The PDK used here is IHP SG13G2 with a modified .lib file: the timing, capacitance and power values were changed, while the .lef, .gds and wire RC files are unchanged. All results below are for the modified .lib, and differ from what the original PDK gives.

File: src/rtl/cntr8_pkg.sv
// -----------------------------------------------------------------------------
// cntr8_pkg
// Shared definitions for the 8-bit counter controller and the counter's
// output-logic stage.
//   - cntr_state_e : counter state encodings (IDLE..DEC2), 3 bits
//   - cntr_op_e    : command op codes (CLEAR/LOAD/INC/DEC), 2 bits
//   - exec_state_e : executor FSM states (FREE/RUN)
//   - step_count / step_wraps / next_phase : single-step helpers
// -----------------------------------------------------------------------------
package cntr8_pkg;

    localparam int CNT_W = 8;
    localparam int OP_W  = 2;
    localparam int ST_W  = 3;

    // Encodings are fixed: the downstream output-logic stage decodes them.
    // 3'b110 and 3'b111 are never driven.
    typedef enum logic [ST_W-1:0] {
        ST_IDLE = 3'b000,
        ST_LOAD = 3'b001,
        ST_INC  = 3'b010,
        ST_INC2 = 3'b011,
        ST_DEC  = 3'b100,
        ST_DEC2 = 3'b101
    } cntr_state_e;

    typedef enum logic [OP_W-1:0] {
        OP_CLEAR = 2'b00,
        OP_LOAD  = 2'b01,
        OP_INC   = 2'b10,
        OP_DEC   = 2'b11
    } cntr_op_e;

    typedef enum logic {
        EX_FREE = 1'b0,
        EX_RUN  = 1'b1
    } exec_state_e;

    // One counting step, modulo 2^CNT_W.
    function automatic logic [CNT_W-1:0] step_count(input logic [CNT_W-1:0] c,
                                                    input logic             dec);
        return dec ? (c - CNT_W'(1)) : (c + CNT_W'(1));
    endfunction

    // True when the step taken from value c crosses the modulus boundary.
    function automatic logic step_wraps(input logic [CNT_W-1:0] c,
                                        input logic             dec);
        return dec ? (c == '0) : (c == '1);
    endfunction

    // Phase alternation within a run: INC,INC2,INC,... or DEC,DEC2,DEC,...
    function automatic cntr_state_e next_phase(input cntr_state_e s,
                                               input logic        dec);
        if (dec)
            return (s == ST_DEC) ? ST_DEC2 : ST_DEC;
        else
            return (s == ST_INC) ? ST_INC2 : ST_INC;
    endfunction

endpackage

File: src/rtl/cntr8_ctrl_if.sv
// -----------------------------------------------------------------------------
// cntr8_ctrl_if
// Command channel into the counter controller (valid/ready handshake).
//   cmd_valid : command present            (master -> slave)
//   cmd_ready : controller can accept      (slave  -> master)
//   cmd_op    : 00 CLEAR, 01 LOAD, 10 INC, 11 DEC
//   cmd_data  : load value (LOAD only)
//   cmd_len   : step count for INC/DEC, 0 encodes 2^LEN_W
// Modports: master (command source), slave (controller).
// -----------------------------------------------------------------------------
interface cntr8_ctrl_if
    import cntr8_pkg::*;
#(
    parameter int LEN_W = 4
) ();

    logic             cmd_valid;
    logic             cmd_ready;
    logic [OP_W-1:0]  cmd_op;
    logic [CNT_W-1:0] cmd_data;
    logic [LEN_W-1:0] cmd_len;

    modport master (
        output cmd_valid,
        output cmd_op,
        output cmd_data,
        output cmd_len,
        input  cmd_ready
    );

    modport slave (
        input  cmd_valid,
        input  cmd_op,
        input  cmd_data,
        input  cmd_len,
        output cmd_ready
    );

endinterface

File: src/rtl/cntr8_ctrl_cmd_fifo2.sv
// -----------------------------------------------------------------------------
// cmd_fifo2
// Small synchronous FIFO holding packed {op, data, len} commands.
//   clk, reset : clock, asynchronous active-high reset (flushes contents)
//   push       : write wr_data at the tail (ignored when full)
//   pop        : drop the head entry (ignored when empty)
//   wr_data    : entry to write
//   rd_data    : head entry (valid while !empty)
//   full/empty : occupancy flags, derived from the registered level
// -----------------------------------------------------------------------------
module cmd_fifo2 #(
    parameter int DEPTH = 2,
    parameter int W     = 14
) (
    input  logic         clk,
    input  logic         reset,
    input  logic         push,
    input  logic         pop,
    input  logic [W-1:0] wr_data,
    output logic [W-1:0] rd_data,
    output logic         full,
    output logic         empty
);

    localparam int PTR_W = (DEPTH > 1) ? $clog2(DEPTH) : 1;
    localparam int LVL_W = $clog2(DEPTH + 1);

    logic [W-1:0]     mem [DEPTH];
    logic [PTR_W-1:0] wr_ptr;
    logic [PTR_W-1:0] rd_ptr;
    logic [LVL_W-1:0] level;

    logic do_push;
    logic do_pop;

    // A push is refused whenever the queue is full, even if the head is
    // popped on the same edge; the source sees cmd_ready low that cycle.
    assign do_push = push && !full;
    assign do_pop  = pop  && !empty;

    assign full    = (level == LVL_W'(DEPTH));
    assign empty   = (level == '0);
    assign rd_data = mem[rd_ptr];

    function automatic logic [PTR_W-1:0] ptr_inc(input logic [PTR_W-1:0] p);
        return (p == PTR_W'(DEPTH - 1)) ? '0 : (p + PTR_W'(1));
    endfunction

    // Storage needs no reset: entries are only observed while level > 0.
    always_ff @(posedge clk) begin
        if (do_push)
            mem[wr_ptr] <= wr_data;
    end

    always_ff @(posedge clk or posedge reset) begin
        if (reset) begin
            wr_ptr <= '0;
            rd_ptr <= '0;
            level  <= '0;
        end else begin
            if (do_push)
                wr_ptr <= ptr_inc(wr_ptr);
            if (do_pop)
                rd_ptr <= ptr_inc(rd_ptr);
            case ({do_push, do_pop})
                2'b10:   level <= level + LVL_W'(1);
                2'b01:   level <= level - LVL_W'(1);
                default: level <= level;
            endcase
        end
    end

endmodule

File: src/rtl/cntr8_ctrl.sv
// -----------------------------------------------------------------------------
// cntr8_ctrl
// Command-driven controller for the 8-bit counter datapath. Commands arrive
// over a valid/ready channel, are queued in a 2-entry FIFO and executed one
// step per clock, producing the registered state/d_in pair for the counter's
// output-logic stage. A shadow copy of the count drives wrap detection and
// the idle re-hold (state LOAD with d_in = count).
//   clk    : clock, rising edge
//   reset  : asynchronous active-high reset
//   cmd    : command channel (slave modport of cntr8_ctrl_if)
//   state  : registered counter state (cntr_state_e encoding)
//   d_in   : registered load value presented with state
//   count  : shadow count, equal to the downstream counter value
//   wrap   : one-cycle pulse on the step that wraps FF->00 or 00->FF
//   busy   : a command step is presented or the queue is non-empty
// -----------------------------------------------------------------------------
module cntr8_ctrl
    import cntr8_pkg::*;
#(
    parameter int DEPTH = 2,    // fixed at 2 for this revision
    parameter int LEN_W = 4
) (
    input  logic             clk,
    input  logic             reset,
    cntr8_ctrl_if.slave      cmd,
    output logic [ST_W-1:0]  state,
    output logic [CNT_W-1:0] d_in,
    output logic [CNT_W-1:0] count,
    output logic             wrap,
    output logic             busy
);

    localparam int ENT_W = OP_W + CNT_W + LEN_W;

    // ---------------------------------------------------------------
    // Command queue
    // ---------------------------------------------------------------
    logic             fifo_push;
    logic             fifo_pop;
    logic             fifo_full;
    logic             fifo_empty;
    logic [ENT_W-1:0] fifo_wr;
    logic [ENT_W-1:0] fifo_head;

    cntr_op_e         head_op;
    logic [CNT_W-1:0] head_data;
    logic [LEN_W-1:0] head_len;

    assign fifo_push = cmd.cmd_valid;
    assign fifo_wr   = {cmd.cmd_op, cmd.cmd_data, cmd.cmd_len};

    assign head_op   = cntr_op_e'(fifo_head[ENT_W-1 -: OP_W]);
    assign head_data = fifo_head[LEN_W +: CNT_W];
    assign head_len  = fifo_head[LEN_W-1:0];

    cmd_fifo2 #(
        .DEPTH (DEPTH),
        .W     (ENT_W)
    ) u_fifo (
        .clk     (clk),
        .reset   (reset),
        .push    (fifo_push),
        .pop     (fifo_pop),
        .wr_data (fifo_wr),
        .rd_data (fifo_head),
        .full    (fifo_full),
        .empty   (fifo_empty)
    );

    // ---------------------------------------------------------------
    // Executor registers
    // ---------------------------------------------------------------
    exec_state_e      ex_q,    ex_d;
    logic [LEN_W-1:0] rem_q,   rem_d;     // steps still to run after this one
    logic             dec_q,   dec_d;     // current run counts down
    cntr_state_e      state_q, state_d;
    logic [CNT_W-1:0] d_in_q,  d_in_d;
    logic [CNT_W-1:0] cnt_q,   cnt_d;
    logic             wrap_q,  wrap_d;
    logic             busy_q,  busy_d;

    // State register
    always_ff @(posedge clk or posedge reset) begin
        if (reset) begin
            ex_q    <= EX_FREE;
            rem_q   <= '0;
            dec_q   <= 1'b0;
            state_q <= ST_IDLE;
            d_in_q  <= '0;
            cnt_q   <= '0;
            wrap_q  <= 1'b0;
            busy_q  <= 1'b0;
        end else begin
            ex_q    <= ex_d;
            rem_q   <= rem_d;
            dec_q   <= dec_d;
            state_q <= state_d;
            d_in_q  <= d_in_d;
            cnt_q   <= cnt_d;
            wrap_q  <= wrap_d;
            busy_q  <= busy_d;
        end
    end

    // Next-state logic.
    // The first step of a popped command is registered on the pop edge itself,
    // and the executor returns to FREE on the edge of the last step, so a
    // queued command follows with no hold cycle in between.
    always_comb begin
        ex_d     = ex_q;
        rem_d    = rem_q;
        dec_d    = dec_q;
        state_d  = state_q;
        d_in_d   = d_in_q;
        cnt_d    = cnt_q;
        wrap_d   = 1'b0;
        fifo_pop = 1'b0;

        case (ex_q)
            EX_RUN: begin
                state_d = next_phase(state_q, dec_q);
                cnt_d   = step_count(cnt_q, dec_q);
                wrap_d  = step_wraps(cnt_q, dec_q);
                rem_d   = rem_q - LEN_W'(1);
                if (rem_q == LEN_W'(1))
                    ex_d = EX_FREE;
            end

            EX_FREE: begin
                if (!fifo_empty) begin
                    fifo_pop = 1'b1;
                    case (head_op)
                        OP_CLEAR: begin
                            state_d = ST_IDLE;
                            cnt_d   = '0;
                        end
                        OP_LOAD: begin
                            state_d = ST_LOAD;
                            d_in_d  = head_data;
                            cnt_d   = head_data;
                        end
                        OP_INC, OP_DEC: begin
                            dec_d   = (head_op == OP_DEC);
                            state_d = (head_op == OP_DEC) ? ST_DEC : ST_INC;
                            cnt_d   = step_count(cnt_q, head_op == OP_DEC);
                            wrap_d  = step_wraps(cnt_q, head_op == OP_DEC);
                            // len 0 encodes 2^LEN_W; the modular subtract
                            // yields the correct remaining count for it too.
                            rem_d   = head_len - LEN_W'(1);
                            if (rem_d != '0)
                                ex_d = EX_RUN;
                        end
                    endcase
                end else begin
                    // Idle re-hold keeps the downstream value unchanged.
                    state_d = ST_LOAD;
                    d_in_d  = cnt_q;
                end
            end
        endcase

        // Non-empty queue while FREE always pops, so this covers both a step
        // being presented and entries remaining after the edge.
        busy_d = (ex_q == EX_RUN) || !fifo_empty || (fifo_push && !fifo_full);
    end

    // Output logic
    always_comb begin
        cmd.cmd_ready = !fifo_full;
        state         = state_q;
        d_in          = d_in_q;
        count         = cnt_q;
        wrap          = wrap_q;
        busy          = busy_q;
    end

endmodule

File: src/flat_wrapper.sv
// flat-port wrapper written by rule: the top's interface ports become plain ports
module cntr8_ctrl_flat import cntr8_pkg::*;
#(
    parameter int DEPTH = 2,                                   
    parameter int LEN_W = 4
)
  (clk, reset, state, d_in, count, wrap, busy, cmd_cmd_valid, cmd_cmd_op, cmd_cmd_data, cmd_cmd_len, cmd_cmd_ready);
  cntr8_ctrl_if #(.LEN_W(LEN_W)) cmd_i ();
  input  logic clk;
  input  logic reset;
  output logic [ST_W-1:0] state;
  output logic [CNT_W-1:0] d_in;
  output logic [CNT_W-1:0] count;
  output logic wrap;
  output logic busy;
  input wire logic [$bits(cmd_i.cmd_valid)-1:0] cmd_cmd_valid;
  input wire logic [$bits(cmd_i.cmd_op)-1:0] cmd_cmd_op;
  input wire logic [$bits(cmd_i.cmd_data)-1:0] cmd_cmd_data;
  input wire logic [$bits(cmd_i.cmd_len)-1:0] cmd_cmd_len;
  output wire logic [$bits(cmd_i.cmd_ready)-1:0] cmd_cmd_ready;
  assign cmd_i.cmd_valid = cmd_cmd_valid;
  assign cmd_i.cmd_op = cmd_cmd_op;
  assign cmd_i.cmd_data = cmd_cmd_data;
  assign cmd_i.cmd_len = cmd_cmd_len;
  assign cmd_cmd_ready = cmd_i.cmd_ready;
  cntr8_ctrl #(.DEPTH(DEPTH), .LEN_W(LEN_W)) u_core (.clk(clk), .reset(reset), .cmd(cmd_i), .state(state), .d_in(d_in), .count(count), .wrap(wrap), .busy(busy));
endmodule
File: config.mk
export PLATFORM = ihp-sg13g2
export DESIGN_NAME = cntr8_ctrl_flat
export DESIGN_NICKNAME = d
export VERILOG_FILES = /design/src/rtl/cntr8_pkg.sv /design/src/rtl/cntr8_ctrl_if.sv /design/src/rtl/cntr8_ctrl_cmd_fifo2.sv /design/src/rtl/cntr8_ctrl.sv /design/src/flat_wrapper.sv
export SDC_FILE = /design/constraint.sdc
export NUM_CORES = 1
export LEC_CHECK = 0
export ABC_AREA = 1
export BUFFER_PORTS_ARGS = -buffer_cell sg13g2_buf_4
export CAP_MARGIN = 10
export CORE_ASPECT_RATIO = 1.4
export CORE_MARGIN = 25
export CORE_UTILIZATION = 30
export DETAILED_ROUTE_END_ITERATION = 8
export GPL_TIMING_DRIVEN = 0
export LIB_FILES = /design/modified/sg13g2_stdcell_typ_1p20V_25C.lib
export MAX_ROUTING_LAYER = Metal4
export PLACE_DENSITY = 0.48
export RECOVER_POWER = 25
export SLEW_MARGIN = 0
export SYNTH_ARGS = -nofsm -noshare
export SYNTH_HDL_FRONTEND = slang
export SYNTH_SLANG_ARGS = --single-unit
File: constraint.sdc
create_clock -name clk -period 2.2 [get_ports clk]
set_input_delay 0.11 -clock clk [delete_from_list [all_inputs] [get_ports clk]]
set_output_delay 0.11 -clock clk [all_outputs]
set_load 0.1 [all_outputs]
File: ihp-sg13g2_excerpts/config.mk
# Excerpt of ihp-sg13g2/config.mk
# A value set with ?= is a default, which the design's own settings replace.
export DONT_USE_CELLS += \
sg13g2_lgcp_1 \
sg13g2_sighold \
sg13g2_slgcp_1 \
sg13g2_dfrbp_2
export CORE_MARGIN ?= 17.5
export PLACE_DENSITY ?= 0.65
export MIN_ROUTING_LAYER    ?= Metal2
export MAX_ROUTING_LAYER    ?= Metal5
File: ihp-sg13g2_excerpts/tech.lef
# Excerpt of ihp-sg13g2/lef/sg13g2_tech.lef
LAYER Metal2
  TYPE ROUTING ;
  DIRECTION VERTICAL ;
  PITCH 0.48 ;
  WIDTH 0.20 ;
END Metal2
LAYER Metal3
  TYPE ROUTING ;
  DIRECTION HORIZONTAL ;
  PITCH 0.42 ;
  WIDTH 0.20 ;
END Metal3
LAYER Metal4
  TYPE ROUTING ;
  DIRECTION VERTICAL ;
  PITCH 0.48 ;
  WIDTH 0.20 ;
END Metal4
LAYER Metal5
  TYPE ROUTING ;
  DIRECTION HORIZONTAL ;
  PITCH 0.42 ;
  WIDTH 0.20 ;
END Metal5
# Excerpt of ihp-sg13g2/lef/sg13g2_stdcell.lef
SITE CoreSite
  CLASS CORE ;
  SIZE 0.48 BY 3.78 ;
END CoreSite
File: ihp-sg13g2_excerpts/setRC.tcl
# Excerpt of ihp-sg13g2/setRC.tcl
# kohm/um and pF/um, for estimates until the routed wires are extracted.
set_layer_rc -layer Metal2 -resistance 2.53519E-03 -capacitance 1.69121E-04
set_layer_rc -layer Metal3 -resistance 1.54329E-03 -capacitance 1.82832E-04
set_layer_rc -layer Metal4 -resistance 6.31424E-04 -capacitance 1.66454E-04
set_layer_rc -layer Metal5 -resistance 6.84051E-04 -capacitance 8.57431E-05
set_wire_rc -signal -resistance 2.07259E-03 -capacitance 1.73072E-04
set_wire_rc -clock -resistance 2.48603E-03 -capacitance 1.44812E-04
File: ihp-sg13g2_excerpts/modified/cells.lib
/* Modified .lib (not the original IHP SG13G2 values) */
/* An excerpt, not the whole library; the values are the modified ones that the flow read. Cells:
   for some kinds of gate, the type with the most total area after synthesis (run 1). Some cells of
   the worst setup path after synthesis (run 1) are included. Some of that path's arcs have their
   delay table, with only the index points near the path's slews and loads. Further tables are
   examples, with their first few index points only. Everything else is left out. */
/* /design/modified/sg13g2_stdcell_typ_1p20V_25C.lib (modified) */
library (sg13g2_stdcell_typ_1p20V_25C) {
  delay_model : table_lookup;
  capacitive_load_unit (1,pf);
  leakage_power_unit : "1pW";
  time_unit : "1ns";
  voltage_unit : "1V";
  input_threshold_pct_fall : 50;
  input_threshold_pct_rise : 50;
  nom_voltage : 1.2;
  output_threshold_pct_fall : 50;
  output_threshold_pct_rise : 50;
  slew_lower_threshold_pct_fall : 20;
  slew_lower_threshold_pct_rise : 20;
  slew_upper_threshold_pct_fall : 80;
  slew_upper_threshold_pct_rise : 80;
  power_lut_template (POWER_7x7ds1) {
    variable_1 : input_transition_time;
    variable_2 : total_output_net_capacitance;
  }
  lu_table_template (TIMING_DELAY_7x7ds1) {
    variable_1 : input_net_transition;
    variable_2 : total_output_net_capacitance;
  }
  power_lut_template (passive_POWER_7x1ds1) {
    variable_1 : input_transition_time;
  }
  cell (sg13g2_a21oi_1) {
    area : 9.072;
    cell_leakage_power : 113.332;
    pin (Y) {
      direction : "output";
      function : "!((A1*A2)+B1)";
      timing () {
        related_pin : "A1";
        timing_sense : negative_unate;
        timing_type : combinational;
        cell_rise (TIMING_DELAY_7x7ds1) {
          index_1 ("0.0186, 0.0966");
          index_2 ("0.001, 0.0234, 0.039");
          values ( \
            "0.0408119, 0.155472, 0.2338", \
            "0.0632036, 0.183711, 0.262409" \
          );
        }
      }
      internal_power () {
        related_pin : "B1";
        rise_power (POWER_7x7ds1) {
          index_1 ("0.0186, 0.0966, 0.174");
          index_2 ("0.001, 0.0234");
          values ( \
            "0.00414499, 0.004972", \
            "0.00403512, 0.00451202", \
            "0.00431975, 0.00437053" \
          );
        }
      }
    }
    pin (A1) {
      direction : "input";
      capacitance : 0.00355643;
    }
    pin (A2) {
      direction : "input";
      capacitance : 0.0035984;
    }
    pin (B1) {
      direction : "input";
      capacitance : 0.00339638;
    }
  }
  cell (sg13g2_and3_1) {
    area : 12.7008;
    cell_leakage_power : 197.994;
    pin (X) {
      direction : "output";
      function : "(A*B*C)";
      timing () {
        related_pin : "A";
        timing_sense : positive_unate;
        timing_type : combinational;
        cell_rise (TIMING_DELAY_7x7ds1) {
          index_1 ("0.0186, 0.0966, 0.174");
          index_2 ("0.001, 0.0234, 0.039");
          values ( \
            "0.0683243, 0.125786, 0.159198", \
            "0.092492, 0.150342, 0.183972", \
            "0.110085, 0.169102, 0.202749" \
          );
        }
      }
    }
    pin (A) {
      direction : "input";
      capacitance : 0.00233286;
    }
    pin (B) {
      direction : "input";
      capacitance : 0.00231326;
    }
    pin (C) {
      direction : "input";
      capacitance : 0.00232068;
    }
  }
  cell (sg13g2_buf_8) {
    area : 23.5872;
    cell_leakage_power : 1302.26;
    pin (X) {
      direction : "output";
      function : "A";
      timing () {
        related_pin : "A";
        timing_sense : positive_unate;
        timing_type : combinational;
        cell_rise (TIMING_DELAY_7x7ds1) {
          index_1 ("0.0186, 0.0966, 0.174");
          index_2 ("0.001, 0.1872, 0.312");
          values ( \
            "0.0307287, 0.0707911, 0.0949179", \
            "0.0515232, 0.0922323, 0.116277", \
            "0.0650518, 0.106841, 0.130834" \
          );
        }
      }
    }
    pin (A) {
      direction : "input";
      capacitance : 0.0104503;
    }
  }
  cell (sg13g2_dfrbpq_1) {
    area : 48.9888;
    cell_leakage_power : 546.252;
    pin (Q) {
      direction : "output";
      function : "IQ";
      timing () {
        related_pin : "CLK";
        timing_sense : non_unate;
        timing_type : rising_edge;
        cell_rise (TIMING_DELAY_7x7ds1) {
          index_1 ("0.0186, 0.0966");
          index_2 ("0.0648, 0.108, 0.18, 0.3");
          values ( \
            "0.31317, 0.424344, 0.609579, 0.918161", \
            "0.348421, 0.459668, 0.645021, 0.954208" \
          );
        }
      }
    }
    pin (CLK) {
      direction : "input";
      capacitance : 0.00296356;
      internal_power () {
        rise_power (passive_POWER_7x1ds1) {
          index_1 ("0.0186, 0.0966, 0.174");
          values ( \
            "0.0195528, 0.0188691, 0.0189158" \
          );
        }
      }
    }
    pin (D) {
      direction : "input";
      capacitance : 0.00151899;
    }
    pin (RESET_B) {
      direction : "input";
      capacitance : 0.00544273;
    }
    ff (IQ,IQN) {
      clear : "RESET_B'";
      clocked_on : "CLK";
      next_state : "D";
    }
  }
  cell (sg13g2_inv_1) {
    area : 5.4432;
    cell_leakage_power : 102.695;
    pin (Y) {
      direction : "output";
      function : "!(A)";
      timing () {
        related_pin : "A";
        timing_sense : negative_unate;
        timing_type : combinational;
        cell_rise (TIMING_DELAY_7x7ds1) {
          index_1 ("0.0186, 0.0966");
          index_2 ("0.001, 0.0234");
          values ( \
            "0.0129558, 0.053485", \
            "0.025095, 0.0802488" \
          );
        }
      }
    }
    pin (A) {
      direction : "input";
      capacitance : 0.0029248;
    }
  }
  cell (sg13g2_mux2_1) {
    area : 18.144;
    cell_leakage_power : 241.412;
    pin (X) {
      direction : "output";
      function : "(!S*A0)+(S*A1)";
      timing () {
        related_pin : "A0";
        timing_sense : positive_unate;
        timing_type : combinational;
        cell_rise (TIMING_DELAY_7x7ds1) {
          index_1 ("0.0186, 0.0966");
          index_2 ("0.001, 0.0234, 0.039");
          values ( \
            "0.0699862, 0.132546, 0.171869", \
            "0.101446, 0.1643, 0.203709" \
          );
        }
      }
    }
    pin (A0) {
      direction : "input";
      capacitance : 0.00247469;
    }
    pin (A1) {
      direction : "input";
      capacitance : 0.0025673;
    }
    pin (S) {
      direction : "input";
      capacitance : 0.00449478;
    }
  }
  cell (sg13g2_nand2_1) {
    area : 7.2576;
    cell_leakage_power : 119.431;
    pin (Y) {
      direction : "output";
      function : "!(A*B)";
      timing () {
        related_pin : "A";
        timing_sense : negative_unate;
        timing_type : combinational;
        cell_fall (TIMING_DELAY_7x7ds1) {
          index_1 ("0.0186, 0.0966");
          index_2 ("0.001, 0.0234, 0.039");
          values ( \
            "0.0180896, 0.0744852, 0.11273", \
            "0.0317587, 0.0993594, 0.138106" \
          );
        }
      }
    }
    pin (A) {
      direction : "input";
      capacitance : 0.00360741;
    }
    pin (B) {
      direction : "input";
      capacitance : 0.00372265;
    }
  }
  cell (sg13g2_nand3_1) {
    area : 9.072;
    pin (Y) {
      direction : "output";
      function : "!(A*B*C)";
      timing () {
        related_pin : "A";
        timing_sense : negative_unate;
        timing_type : combinational;
        cell_fall (TIMING_DELAY_7x7ds1) {
          index_1 ("0.0186, 0.0966");
          index_2 ("0.001, 0.0234");
          values ( \
            "0.0263578, 0.108146", \
            "0.0416524, 0.130249" \
          );
        }
      }
      timing () {
        related_pin : "C";
        timing_sense : negative_unate;
        timing_type : combinational;
        cell_rise (TIMING_DELAY_7x7ds1) {
          index_1 ("0.0186, 0.0966, 0.174");
          index_2 ("0.001, 0.0234");
          values ( \
            "0.018832, 0.0575365", \
            "0.0370522, 0.0837552", \
            "0.0475678, 0.105119" \
          );
        }
        cell_fall (TIMING_DELAY_7x7ds1) {
          index_1 ("0.174, 0.3294, 0.6408, 1.263");
          index_2 ("0.001, 0.0234");
          values ( \
            "0.0599334, 0.15011", \
            "0.0739494, 0.177257", \
            "0.0922374, 0.222222", \
            "0.11467, 0.29142" \
          );
        }
      }
    }
    pin (A) {
      direction : "input";
      capacitance : 0.00359971;
    }
    pin (B) {
      direction : "input";
      capacitance : 0.00376186;
    }
    pin (C) {
      direction : "input";
      capacitance : 0.00372396;
    }
  }
  cell (sg13g2_nor2_1) {
    area : 7.2576;
    cell_leakage_power : 92.0451;
    pin (Y) {
      direction : "output";
      function : "!(A+B)";
      timing () {
        related_pin : "B";
        timing_sense : negative_unate;
        timing_type : combinational;
        cell_rise (TIMING_DELAY_7x7ds1) {
          index_1 ("0.0186, 0.0966, 0.174");
          index_2 ("0.001, 0.0234");
          values ( \
            "0.0177219, 0.083942", \
            "0.0291592, 0.101594", \
            "0.0353371, 0.118224" \
          );
        }
      }
      internal_power () {
        related_pin : "B";
        rise_power (POWER_7x7ds1) {
          index_1 ("0.0186, 0.0966");
          index_2 ("0.001, 0.0234, 0.039");
          values ( \
            "0.00276967, 0.00328771, 0.00329082", \
            "0.00266624, 0.00297364, 0.00301768" \
          );
        }
      }
    }
    pin (A) {
      direction : "input";
      capacitance : 0.00392248;
    }
    pin (B) {
      direction : "input";
      capacitance : 0.00376559;
    }
  }
  cell (sg13g2_o21ai_1) {
    area : 9.072;
    cell_leakage_power : 139.304;
    pin (Y) {
      direction : "output";
      function : "!((A1+A2)*B1)";
      timing () {
        related_pin : "A2";
        timing_sense : negative_unate;
        timing_type : combinational;
        cell_rise (TIMING_DELAY_7x7ds1) {
          index_1 ("0.0186, 0.0966, 0.174");
          index_2 ("0.001, 0.0234");
          values ( \
            "0.0485416, 0.179582", \
            "0.0729548, 0.209153", \
            "0.0900899, 0.23804" \
          );
        }
      }
    }
    pin (A1) {
      direction : "input";
      capacitance : 0.00367499;
    }
    pin (A2) {
      direction : "input";
      capacitance : 0.00364125;
    }
    pin (B1) {
      direction : "input";
      capacitance : 0.0034985;
    }
  }
  cell (sg13g2_tiehi) {
    area : 7.2576;
    cell_leakage_power : 66.1954;
    pin (L_HI) {
      direction : "output";
      function : "1";
    }
  }
  cell (sg13g2_xnor2_1) {
    area : 14.5152;
    cell_leakage_power : 334.999;
    pin (Y) {
      direction : "output";
      function : "!(A^B)";
      timing () {
        related_pin : "A";
        timing_sense : non_unate;
        timing_type : combinational;
        cell_rise (TIMING_DELAY_7x7ds1) {
          index_1 ("0.0186, 0.0966, 0.174");
          index_2 ("0.001, 0.0234, 0.039");
          values ( \
            "0.0440608, 0.150996, 0.223841", \
            "0.0663696, 0.177052, 0.250192", \
            "0.0802282, 0.199557, 0.273329" \
          );
        }
      }
    }
    pin (A) {
      direction : "input";
      capacitance : 0.00742076;
    }
    pin (B) {
      direction : "input";
      capacitance : 0.00671657;
    }
  }
}
(results with the modified .lib)
* Use of the excerpt's cells after synthesis (run 1)
** Instances and area
- dfrbpq_1 :: count 59, area of all instances 2890.3 um2
- nor2_1 :: count 86, area of all instances 624.2 um2
- a21oi_1 :: count 35, area of all instances 317.5 um2
- inv_1 :: count 42, area of all instances 228.6 um2
- o21ai_1 :: count 25, area of all instances 226.8 um2
- mux2_1 :: count 12, area of all instances 217.7 um2
- nand2_1 :: count 30, area of all instances 217.7 um2
- nand3_1 :: count 11, area of all instances 99.8 um2
- buf_8 :: count 3, area of all instances 70.8 um2
- xnor2_1 :: count 3, area of all instances 43.5 um2
- and3_1 :: count 1, area of all instances 12.7 um2
- tiehi :: count 1, area of all instances 7.3 um2
- types not in the excerpt (18) :: count 71, area of all instances 781.9 um2
- total :: count 379, area of all instances 5738.9 um2

* Worst setup path after synthesis (run 1), arc by arc
OpenSTA, ideal clock, no wires.
** Start of the path
- Path type :: reg2reg
- Launch clock arrival :: 0.0000 ns
** Arcs
- dfrbpq_1 :: arc CLK to Q, edges rise to rise, input transition 0.0000 ns, load 0.1332 pF, cell delay 0.4807 ns, output arrival 0.4807 ns
- nand3_1 :: arc C to Y, edges rise to fall, input transition 0.5056 ns, load 0.0134 pF, cell delay 0.1501 ns, output arrival 0.6308 ns
- nor2_1 :: arc B to Y, edges fall to rise, input transition 0.1216 ns, load 0.0104 pF, cell delay 0.0629 ns, output arrival 0.6937 ns
- nand2_1 :: arc A to Y, edges rise to fall, input transition 0.0586 ns, load 0.0070 pF, cell delay 0.0418 ns, output arrival 0.7355 ns
- o21ai_1 :: arc A2 to Y, edges fall to rise, input transition 0.0614 ns, load 0.0036 pF, cell delay 0.0777 ns, output arrival 0.8132 ns
- nand3_1 :: arc A to Y, edges rise to fall, input transition 0.0651 ns, load 0.0036 pF, cell delay 0.0453 ns, output arrival 0.8586 ns
- nand3_1 :: arc C to Y, edges fall to rise, input transition 0.0372 ns, load 0.0015 pF, cell delay 0.0241 ns, output arrival 0.8827 ns
** End of the path
- Arrival :: 0.8827 ns
- Data required time :: 2.0927 ns
- Path slack :: 1.2100 ns

(results with the modified .lib)
==> results of run 1 <==
## where the power goes
group | switching, mW | internal, mW | total (mW)
sequential | 0.265 | 3.88 | 4.15
combinational | 1.75 | 1.32 | 3.07
clock | 0.452 | 1.86 | 2.31
total | 2.47 | 7.06 | 9.53
## cell type report
class                      count  area, um^2
fill                        1172       11000
sequential                    59        2890
multi-input combinational    257        2380
clock buffer                  22         795
timing repair buffer          55         675
inverter                      50         305
tie                           28         203
buffer                        12         161
## state kept, by name, summed over array words and instances, names as in the netlist
signal	count
u_core.rem_q	4
u_core.wrap	1
u_core.u_fifo.level	2
u_core.u_fifo.rd_ptr	1
u_core.ex_q	1
u_core.u_fifo.mem	28
u_core.state	3
u_core.u_fifo.wr_ptr	1
u_core.d_in	8
u_core.busy	1
u_core.dec_q	1
u_core.count	8
## worst max-delay path: stages (launching register included)
cell and delay [ns]:
dfrbpq_1 0.27, buf_8 0.07, buf_1 0.11, buf_4 0.08, buf_1 0.09, nor2_1 0.03
a21oi_1 0.12, a21oi_1 0.11, a21oi_2 0.06
## stage by stage
| step | setup slack [ns] | instances |
|---|---|---|
| 6_report | 1.14 | 483 |
| 3_3_place_gp | 1.32 | 444 |
| 5_1_grt | 1.02 | 483 |
| 4_1_cts | 1.11 | 483 |
| 3_5_place_dp | 1.14 | 461 |
| 2_1_floorplan | 1.21 | 406 |
## worst max path at each step
stage	slack [ns]	to	from	cells past startpoint
global route	1.02	u_core.d_in[6]$_DFFE_PP0P_	u_core.u_fifo.rd_ptr$_DFFE_PP0P_	8
detailed placement	1.14	u_core.count[1]$_DFFE_PP0P_	u_core.u_fifo.rd_ptr$_DFFE_PP0P_	9
finish	1.14	u_core.d_in[1]$_DFFE_PP0P_	u_core.u_fifo.rd_ptr$_DFFE_PP0P_	8
floorplan	1.21	u_core.count[5]$_DFFE_PP0P_	u_core.count[2]$_DFFE_PP0P_	6
global placement	1.32	u_core.count[1]$_DFFE_PP0P_	reset	2
CTS	1.11	u_core.d_in[6]$_DFFE_PP0P_	u_core.u_fifo.rd_ptr$_DFFE_PP0P_	8
## cell usage in the layout (no fill, tap or decap), types with 10 or more instances in the layout
cell | synthesis | layout
nor2b_1 | 10 | 10
tiehi | 1 | 28
nor2_1 | 86 | 86
o21ai_1 | 25 | 25
buf_4 | 2 | 39
nand2_1 | 30 | 30
a21oi_1 | 35 | 35
nand3_1 | 11 | 11
nor3_1 | 12 | 12
buf_1 | 1 | 18
buf_2 | 6 | 11
inv_1 | 42 | 42
buf_16 | 0 | 16
dfrbpq_1 | 59 | 59
mux2_1 | 12 | 12
nor2_2 | 12 | 12
## metal layers
metal | routed length [um] | part of all wire [%]
Metal2 | 6350 | 55
Metal4 | 208 | 1.8
Metal3 | 5000 | 43
Metal5 | 0 | 0
## cells by family (layout without fill, tap and decap cells)
| group | count (synthesis) | in the layout |
|---|---|---|
| muxes | 12 | 12 |
| xor gates and xnor gates | 3 | 3 |
| other | 1 | 28 |
| and+or+nand+nor | 174 | 174 |
| AOI/OAI and AO/OA | 68 | 68 |
| DFF | 59 | 59 |
| buffers and inverters | 62 | 139 |
==> metrics.cfg, run 1 <==
[synthesis]
synth_simple_gate_area_share_pct=25.5
synth_mux_area_share_pct=3.79
synth_seq_area_share_pct=50.4
synth_common_cells=nor2_1 (86), dfrbpq_1 (59), inv_1 (42)
yosysTopAreaCellShare_pct=50.4
synth_warnings=1
synth_top_area_cell=dfrbpq_1
synth_comb_area_leader=simple AND/OR/NAND/NOR gates
ys.flop_type=dfrbpq_1
synth_seq_cells=59
syn_inst=379
synth_compound_area_share_pct=11.3
synth.distinct_cells=30
netlist_area_mm2=0.00574
synth_xor_area_share_pct=0.759
synth.most_common_cell=nor2_1
syn_avg_cell_area_um2=15.1
ys_top_cells_by_area=dfrbpq_1 (50%), nor2_1 (11%), a21oi_1 (5.5%)

[setup_path]
worstPathMaxFanout=8
reg2reg_depth=8
critical_path_class=register to register
timing.rr.end=u_core.d_in[1]$_DFFE_PP0P_
crit-reg2reg-launch=u_core.u_fifo.rd_ptr$_DFFE_PP0P_
startpoint_type=register
critPathArrivalTime_ns=1.11
r2r_slack_ns=1.14
cp.required_ns=2.25
cp-end-kind=register

[hold_path]
hold_class=primary input to register
hold_depth=3
worstHoldEndpoint=u_core.u_fifo.mem[1][1]$_DFFE_PP_
min_from=cmd_cmd_len[1]

[finish]
final_cell_area_mm2=0.00740
final_util_pct=40.2
antennaDiodeCount=0
drive_above_1_share_pct=21.3
syn_to_final_growth_pct=29.0
fin_nets=497

[clock_tree]
ctsResizeCount=0
clockBufferDepth=2
cts-root-buf=buf_8
clock_sinks=59
cts_setup_buffers=0
path_clk_slew_ns=0.01
cts_buffers=17
cts_hold_buf=0
htreeDepth=4
tritoncts=done
clk-insertion-delay-late_ns=0.17

[sta]
finClkSkew_ns=0.0104
finalMaxSlewViolations=0
fmax_mhz=939
maxSlewHeadroom_pct=91.8
hold_viol_final=0
worst_pin_slew_ns=0.204
period_needed_ns=1.06
setup_viol=0
drv_fanout=1
fin_tns_setup_ns=0
fin_crit_sh_pct=48.4
rsz0062_at_grt=false
holdWs_ns=0.0627

[die]
coreArea_mm2=0.0184
start_util_pct=31.1
tapCellCount=0
die_x_um=167
die-area_mm2=0.0357
row_count=42
ios=39
die_y_um=214

[grt]
grt.metal4_usage_pct=0
grtUsagemetal2_pct=12.2
antenna_found_initial=0
grt.busiest_layer=Metal2
grt_max_degree=17
first_global_vias=2851
grt_first_pass_wirelength_um=18600
gr-usage-all-layers_pct=6.57
grt_overflow=0
use_metal3_pct=7.32

[pwr]
ir_drop_mv=10.4
pwr_density_cell_mw_per_mm2=1290
total_power_mw=9.53
p_leak_nw=870

[routing]
vias_per_cell=5.52
num_vias=2666
drtIter0Drc=118
routedWlPerCell_um=23.9
first_pass_iters=4
drc=0
wirelength_um=11600
drt.antenna.violating_nets=0

[placement]
placement.io_buffers=38
gp_congestion=0.558
place_area_mm2=0.00661
dp_hpwl_um=9160

[flow_run]
maxCapViolCount=0

[run_status]
violations=fanout limit
status=finished, violations left

(Power assumes the default switching activity.)
==> inputs of run 2 (changes only) <==
Settings changed: ABC_AREA 1 to 0.
Clock period 2.2 ns to 1 ns, I/O delays scaled along.
(results with the modified .lib)
==> run 2 against run 1 <==
Net effect:
- the run still ends with fanout limit unresolved
- global-route usage about the same
- sequential share of layout area decreased by 0.55 points
- register-to-register slack got worse by 1.1 ns
- area after synthesis decreased by 1.5%
- non-clock buffer count increased by 14
- core utilization increased by 1.1 points
- sequential power increased by 120%
- clock skew decreased by 0.0054 ns
- clock-buffer cell count increased by 10
- critical path type unchanged
- largest cell class unchanged
==> metrics.cfg, run 2 <==
[run_status]
status=finished, violations left  ; unchanged
violations=fanout limit  ; unchanged

[synthesis]
yosysTopAreaCellShare_pct=51.1  ; was 50.4%
synth_warnings=1  ; unchanged
synth_common_cells=dfrbpq_1 (59), mux2_1 (43), nor2_1 (31)  ; was nor2_1 (86), dfrbpq_1 (59), inv_1 (42)
netlist_area_mm2=0.00565  ; was 0.00574 mm^2
ys_top_cells_by_area=dfrbpq_1 (51%), mux2_1 (14%), o21ai_1 (4.5%)  ; was dfrbpq_1 (50%), nor2_1 (11%), a21oi_1 (5.5%)
syn_avg_cell_area_um2=17.7  ; was 15.1 um^2
synth_seq_area_share_pct=51.1  ; was 50.4%
synth_top_area_cell=dfrbpq_1  ; unchanged
synth_seq_cells=59  ; unchanged
ys.flop_type=dfrbpq_1  ; unchanged
synth.distinct_cells=28  ; was 30
synth.most_common_cell=dfrbpq_1  ; was nor2_1
syn_inst=320  ; was 379

[clock_tree]
clock_sinks=59  ; unchanged
cts_buffers=17  ; unchanged
path_clk_slew_ns=0.01  ; about the same
cts-root-buf=buf_8  ; unchanged
htreeDepth=4  ; unchanged
tritoncts=done  ; unchanged
clockBufferDepth=2  ; unchanged
clk-insertion-delay-late_ns=0.16  ; was 0.17 ns

[pwr]
total_power_mw=21.4  ; was 9.53 mW
ir_drop_mv=33.5  ; was 10.4 mV
internal-power_mw=16.2  ; was 7.06 mW
swShare_pct=24.1  ; was 25.9%
power_switching_mw=5.14  ; was 2.47 mW
power_frac_seq_pct=43.6  ; was 43.5%
p_leak_nw=854  ; was 870 nW
p_comb_share_pct=31.4  ; was 32.2%
clockPowerShare_pct=25.0  ; was 24.3%
pwr_density_cell_mw_per_mm2=2830  ; was 1290 mW/mm^2

[sta]
fin_crit_sh_pct=94.3  ; was 48.4%
setup_viol=0  ; unchanged
drv_fanout=1  ; unchanged
holdWs_ns=0.0213  ; was 0.0627 ns
fin_tns_setup_ns=0  ; unchanged
hold_viol_final=0  ; unchanged
rsz0062_at_grt=false  ; unchanged
fmax_mhz=1060  ; was 939 MHz
worst_pin_slew_ns=0.155  ; was 0.204 ns
finalMaxSlewViolations=0  ; unchanged
period_needed_ns=0.943  ; was 1.06 ns
finClkSkew_ns=0.00504  ; was 0.0104 ns
maxSlewHeadroom_pct=93.8  ; was 91.8%

[finish]
fin_nets=450  ; was 497
final_util_pct=41.3  ; was 40.2%
syn_to_final_growth_pct=33.5  ; was 29.0%
antennaDiodeCount=0  ; unchanged
drive_above_1_share_pct=18.6  ; was 21.3%
largest-register=u_core.u_fifo.mem  ; unchanged
largest_reg_flops=28  ; unchanged
layout_common_cells=dfrbpq_1 (51), mux2_1 (43), buf_1 (42)  ; was nor2_1 (86), dfrbpq_1 (59), inv_1 (42)
fillers=1139  ; was 1172
layout_commonest_cell=dfrbpq_1  ; was nor2_1
multiInputGateArea_mm2=0.00261  ; was 0.00238 mm^2
ff_latch_area_mm2=0.00290  ; was 0.00289 mm^2
final_cell_area_mm2=0.00755  ; was 0.00740 mm^2

[setup_path]
r2r_slack_ns=0.06  ; was 1.14 ns
worstPathMaxFanout=8  ; unchanged
startpoint_type=register  ; unchanged
critPathArrivalTime_ns=1.00  ; was 1.11 ns
critical_path_class=register to register  ; unchanged
cp.required_ns=1.06  ; was 2.25 ns
cp-end-kind=register  ; unchanged

[die]
ios=39  ; unchanged
die_y_um=212  ; was 214 um
tapCellCount=0  ; unchanged
die-area_mm2=0.0353  ; was 0.0357 mm^2
coreArea_mm2=0.0183  ; was 0.0184 mm^2
row_count=42  ; unchanged
start_util_pct=30.9  ; was 31.1%
die_x_um=166  ; was 167 um

[grt]
first_global_vias=2657  ; was 2851
grt.metal4_usage_pct=0  ; unchanged
grt.busiest_layer=Metal2  ; unchanged
grt_overflow=0  ; unchanged
use_metal3_pct=7.09  ; was 7.32%
grt_first_pass_wirelength_um=18300  ; was 18600 um
grt_max_degree=17  ; unchanged
gr-usage-all-layers_pct=6.55  ; was 6.57%
grtUsagemetal2_pct=12.4  ; was 12.2%
antenna_found_initial=0  ; unchanged

[routing]
drt.antenna.violating_nets=0  ; unchanged
routedWlPerCell_um=26.4  ; was 23.9 um
vias_per_cell=5.67  ; was 5.52
drtIter0Drc=139  ; was 118
first_pass_iters=4  ; unchanged
num_vias=2529  ; was 2666
drc=0  ; unchanged
wirelength_um=11800  ; was 11600 um

[hold_path]
hold_class=primary input to register  ; unchanged

[placement]
place_area_mm2=0.00656  ; was 0.00661 mm^2
dp_hpwl_um=8950  ; was 9160 um
placement.io_buffers=38  ; unchanged
gp_congestion=0.582  ; was 0.558

[flow_run]
maxCapViolCount=0  ; unchanged

[run 2: cell type report]
type | count | area share (%)
tie | 28 | 2.69
buffer | 14 | 1.61
timing repair buffer | 67 | 10.4
clock buffer | 32 | 11.5
sequential | 59 | 38.5
multi-input combinational | 236 | 34.6
inverter | 10 | 0.721
[run 2: metrics by stage]
stage	cells	setup slack (ns)
global placement	385	-0.0823
global route	446	0.00424
floorplan	347	-0.00311
finish	446	0.0567
detailed placement	404	-0.166
CTS	442	0.00152
[run 2: power by group through the flow]
stage / sequential [mW] / clock (mW) / combinational [mW]
2_1_floorplan: 10.3 / 0 / 3.65
3_3_place_gp: 9.33 / 0 / 6.21
3_5_place_dp: 9.31 / 0 / 6.50
4_1_cts: 9.31 / 5.41 / 6.66
5_1_grt: 9.45 / 5.52 / 7.19
6_report: 9.31 / 5.35 / 6.70
[run 2: metal layers]
metal	vias up	wire (um)	share of wire, %
Metal1	1378	-	-
Metal2	1125	6650	57
Metal3	26	5010	43
Metal4	0	110	0.93
Metal5	-	0	0
[run 2: critical path: stages (launching register included)]
cell and delay [ns]:
dfrbpq_2 0.22, and4_1 0.13, buf_1 0.07, and4_1 0.16, and2_1 0.08, mux2_1 0.09, a21o_1 0.09
[run 2: cell families after synthesis]
group / Yosys count / share of synthesized area [%]
buffers and inverters: 24 / 3.05
other: 1 / 0.128
xor gates and xnor gates: 11 / 2.82
DFF: 59 / 51.1
AOI/OAI and AO/OA: 60 / 10.4
and+or+nand+nor: 122 / 18.7
muxes: 43 / 13.8
[run 2: timing repair]
item | 4_1_cts | 5_1_grt
gates resized for setup | 3 | 7
setup buffers | 6 | 4
hold buffers | 0 | 0
pin swaps | 3 | 1
setup endpoints to repair | 22 | 26
endpoints found under the hold margin | 0 | 0
[run 2: final timing paths]
kind / endpoint / start / cells past startpoint
max reg2reg: u_core.wrap$_DFF_PP0_ / u_core.count[1]$_DFFE_PP0P_ / 6
min reg2reg: u_core.d_in[1]$_DFFE_PP0P_ / u_core.d_in[1]$_DFFE_PP0P_ / 2
min in group asynchronous: u_core.d_in[5]$_DFFE_PP0P_ / reset / 3
max in group asynchronous: u_core.d_in[2]$_DFFE_PP0P_ / reset / 5
max: u_core.wrap$_DFF_PP0_ / u_core.count[1]$_DFFE_PP0P_ / 6
min: u_core.busy$_DFF_PP0_ / cmd_cmd_valid / 3
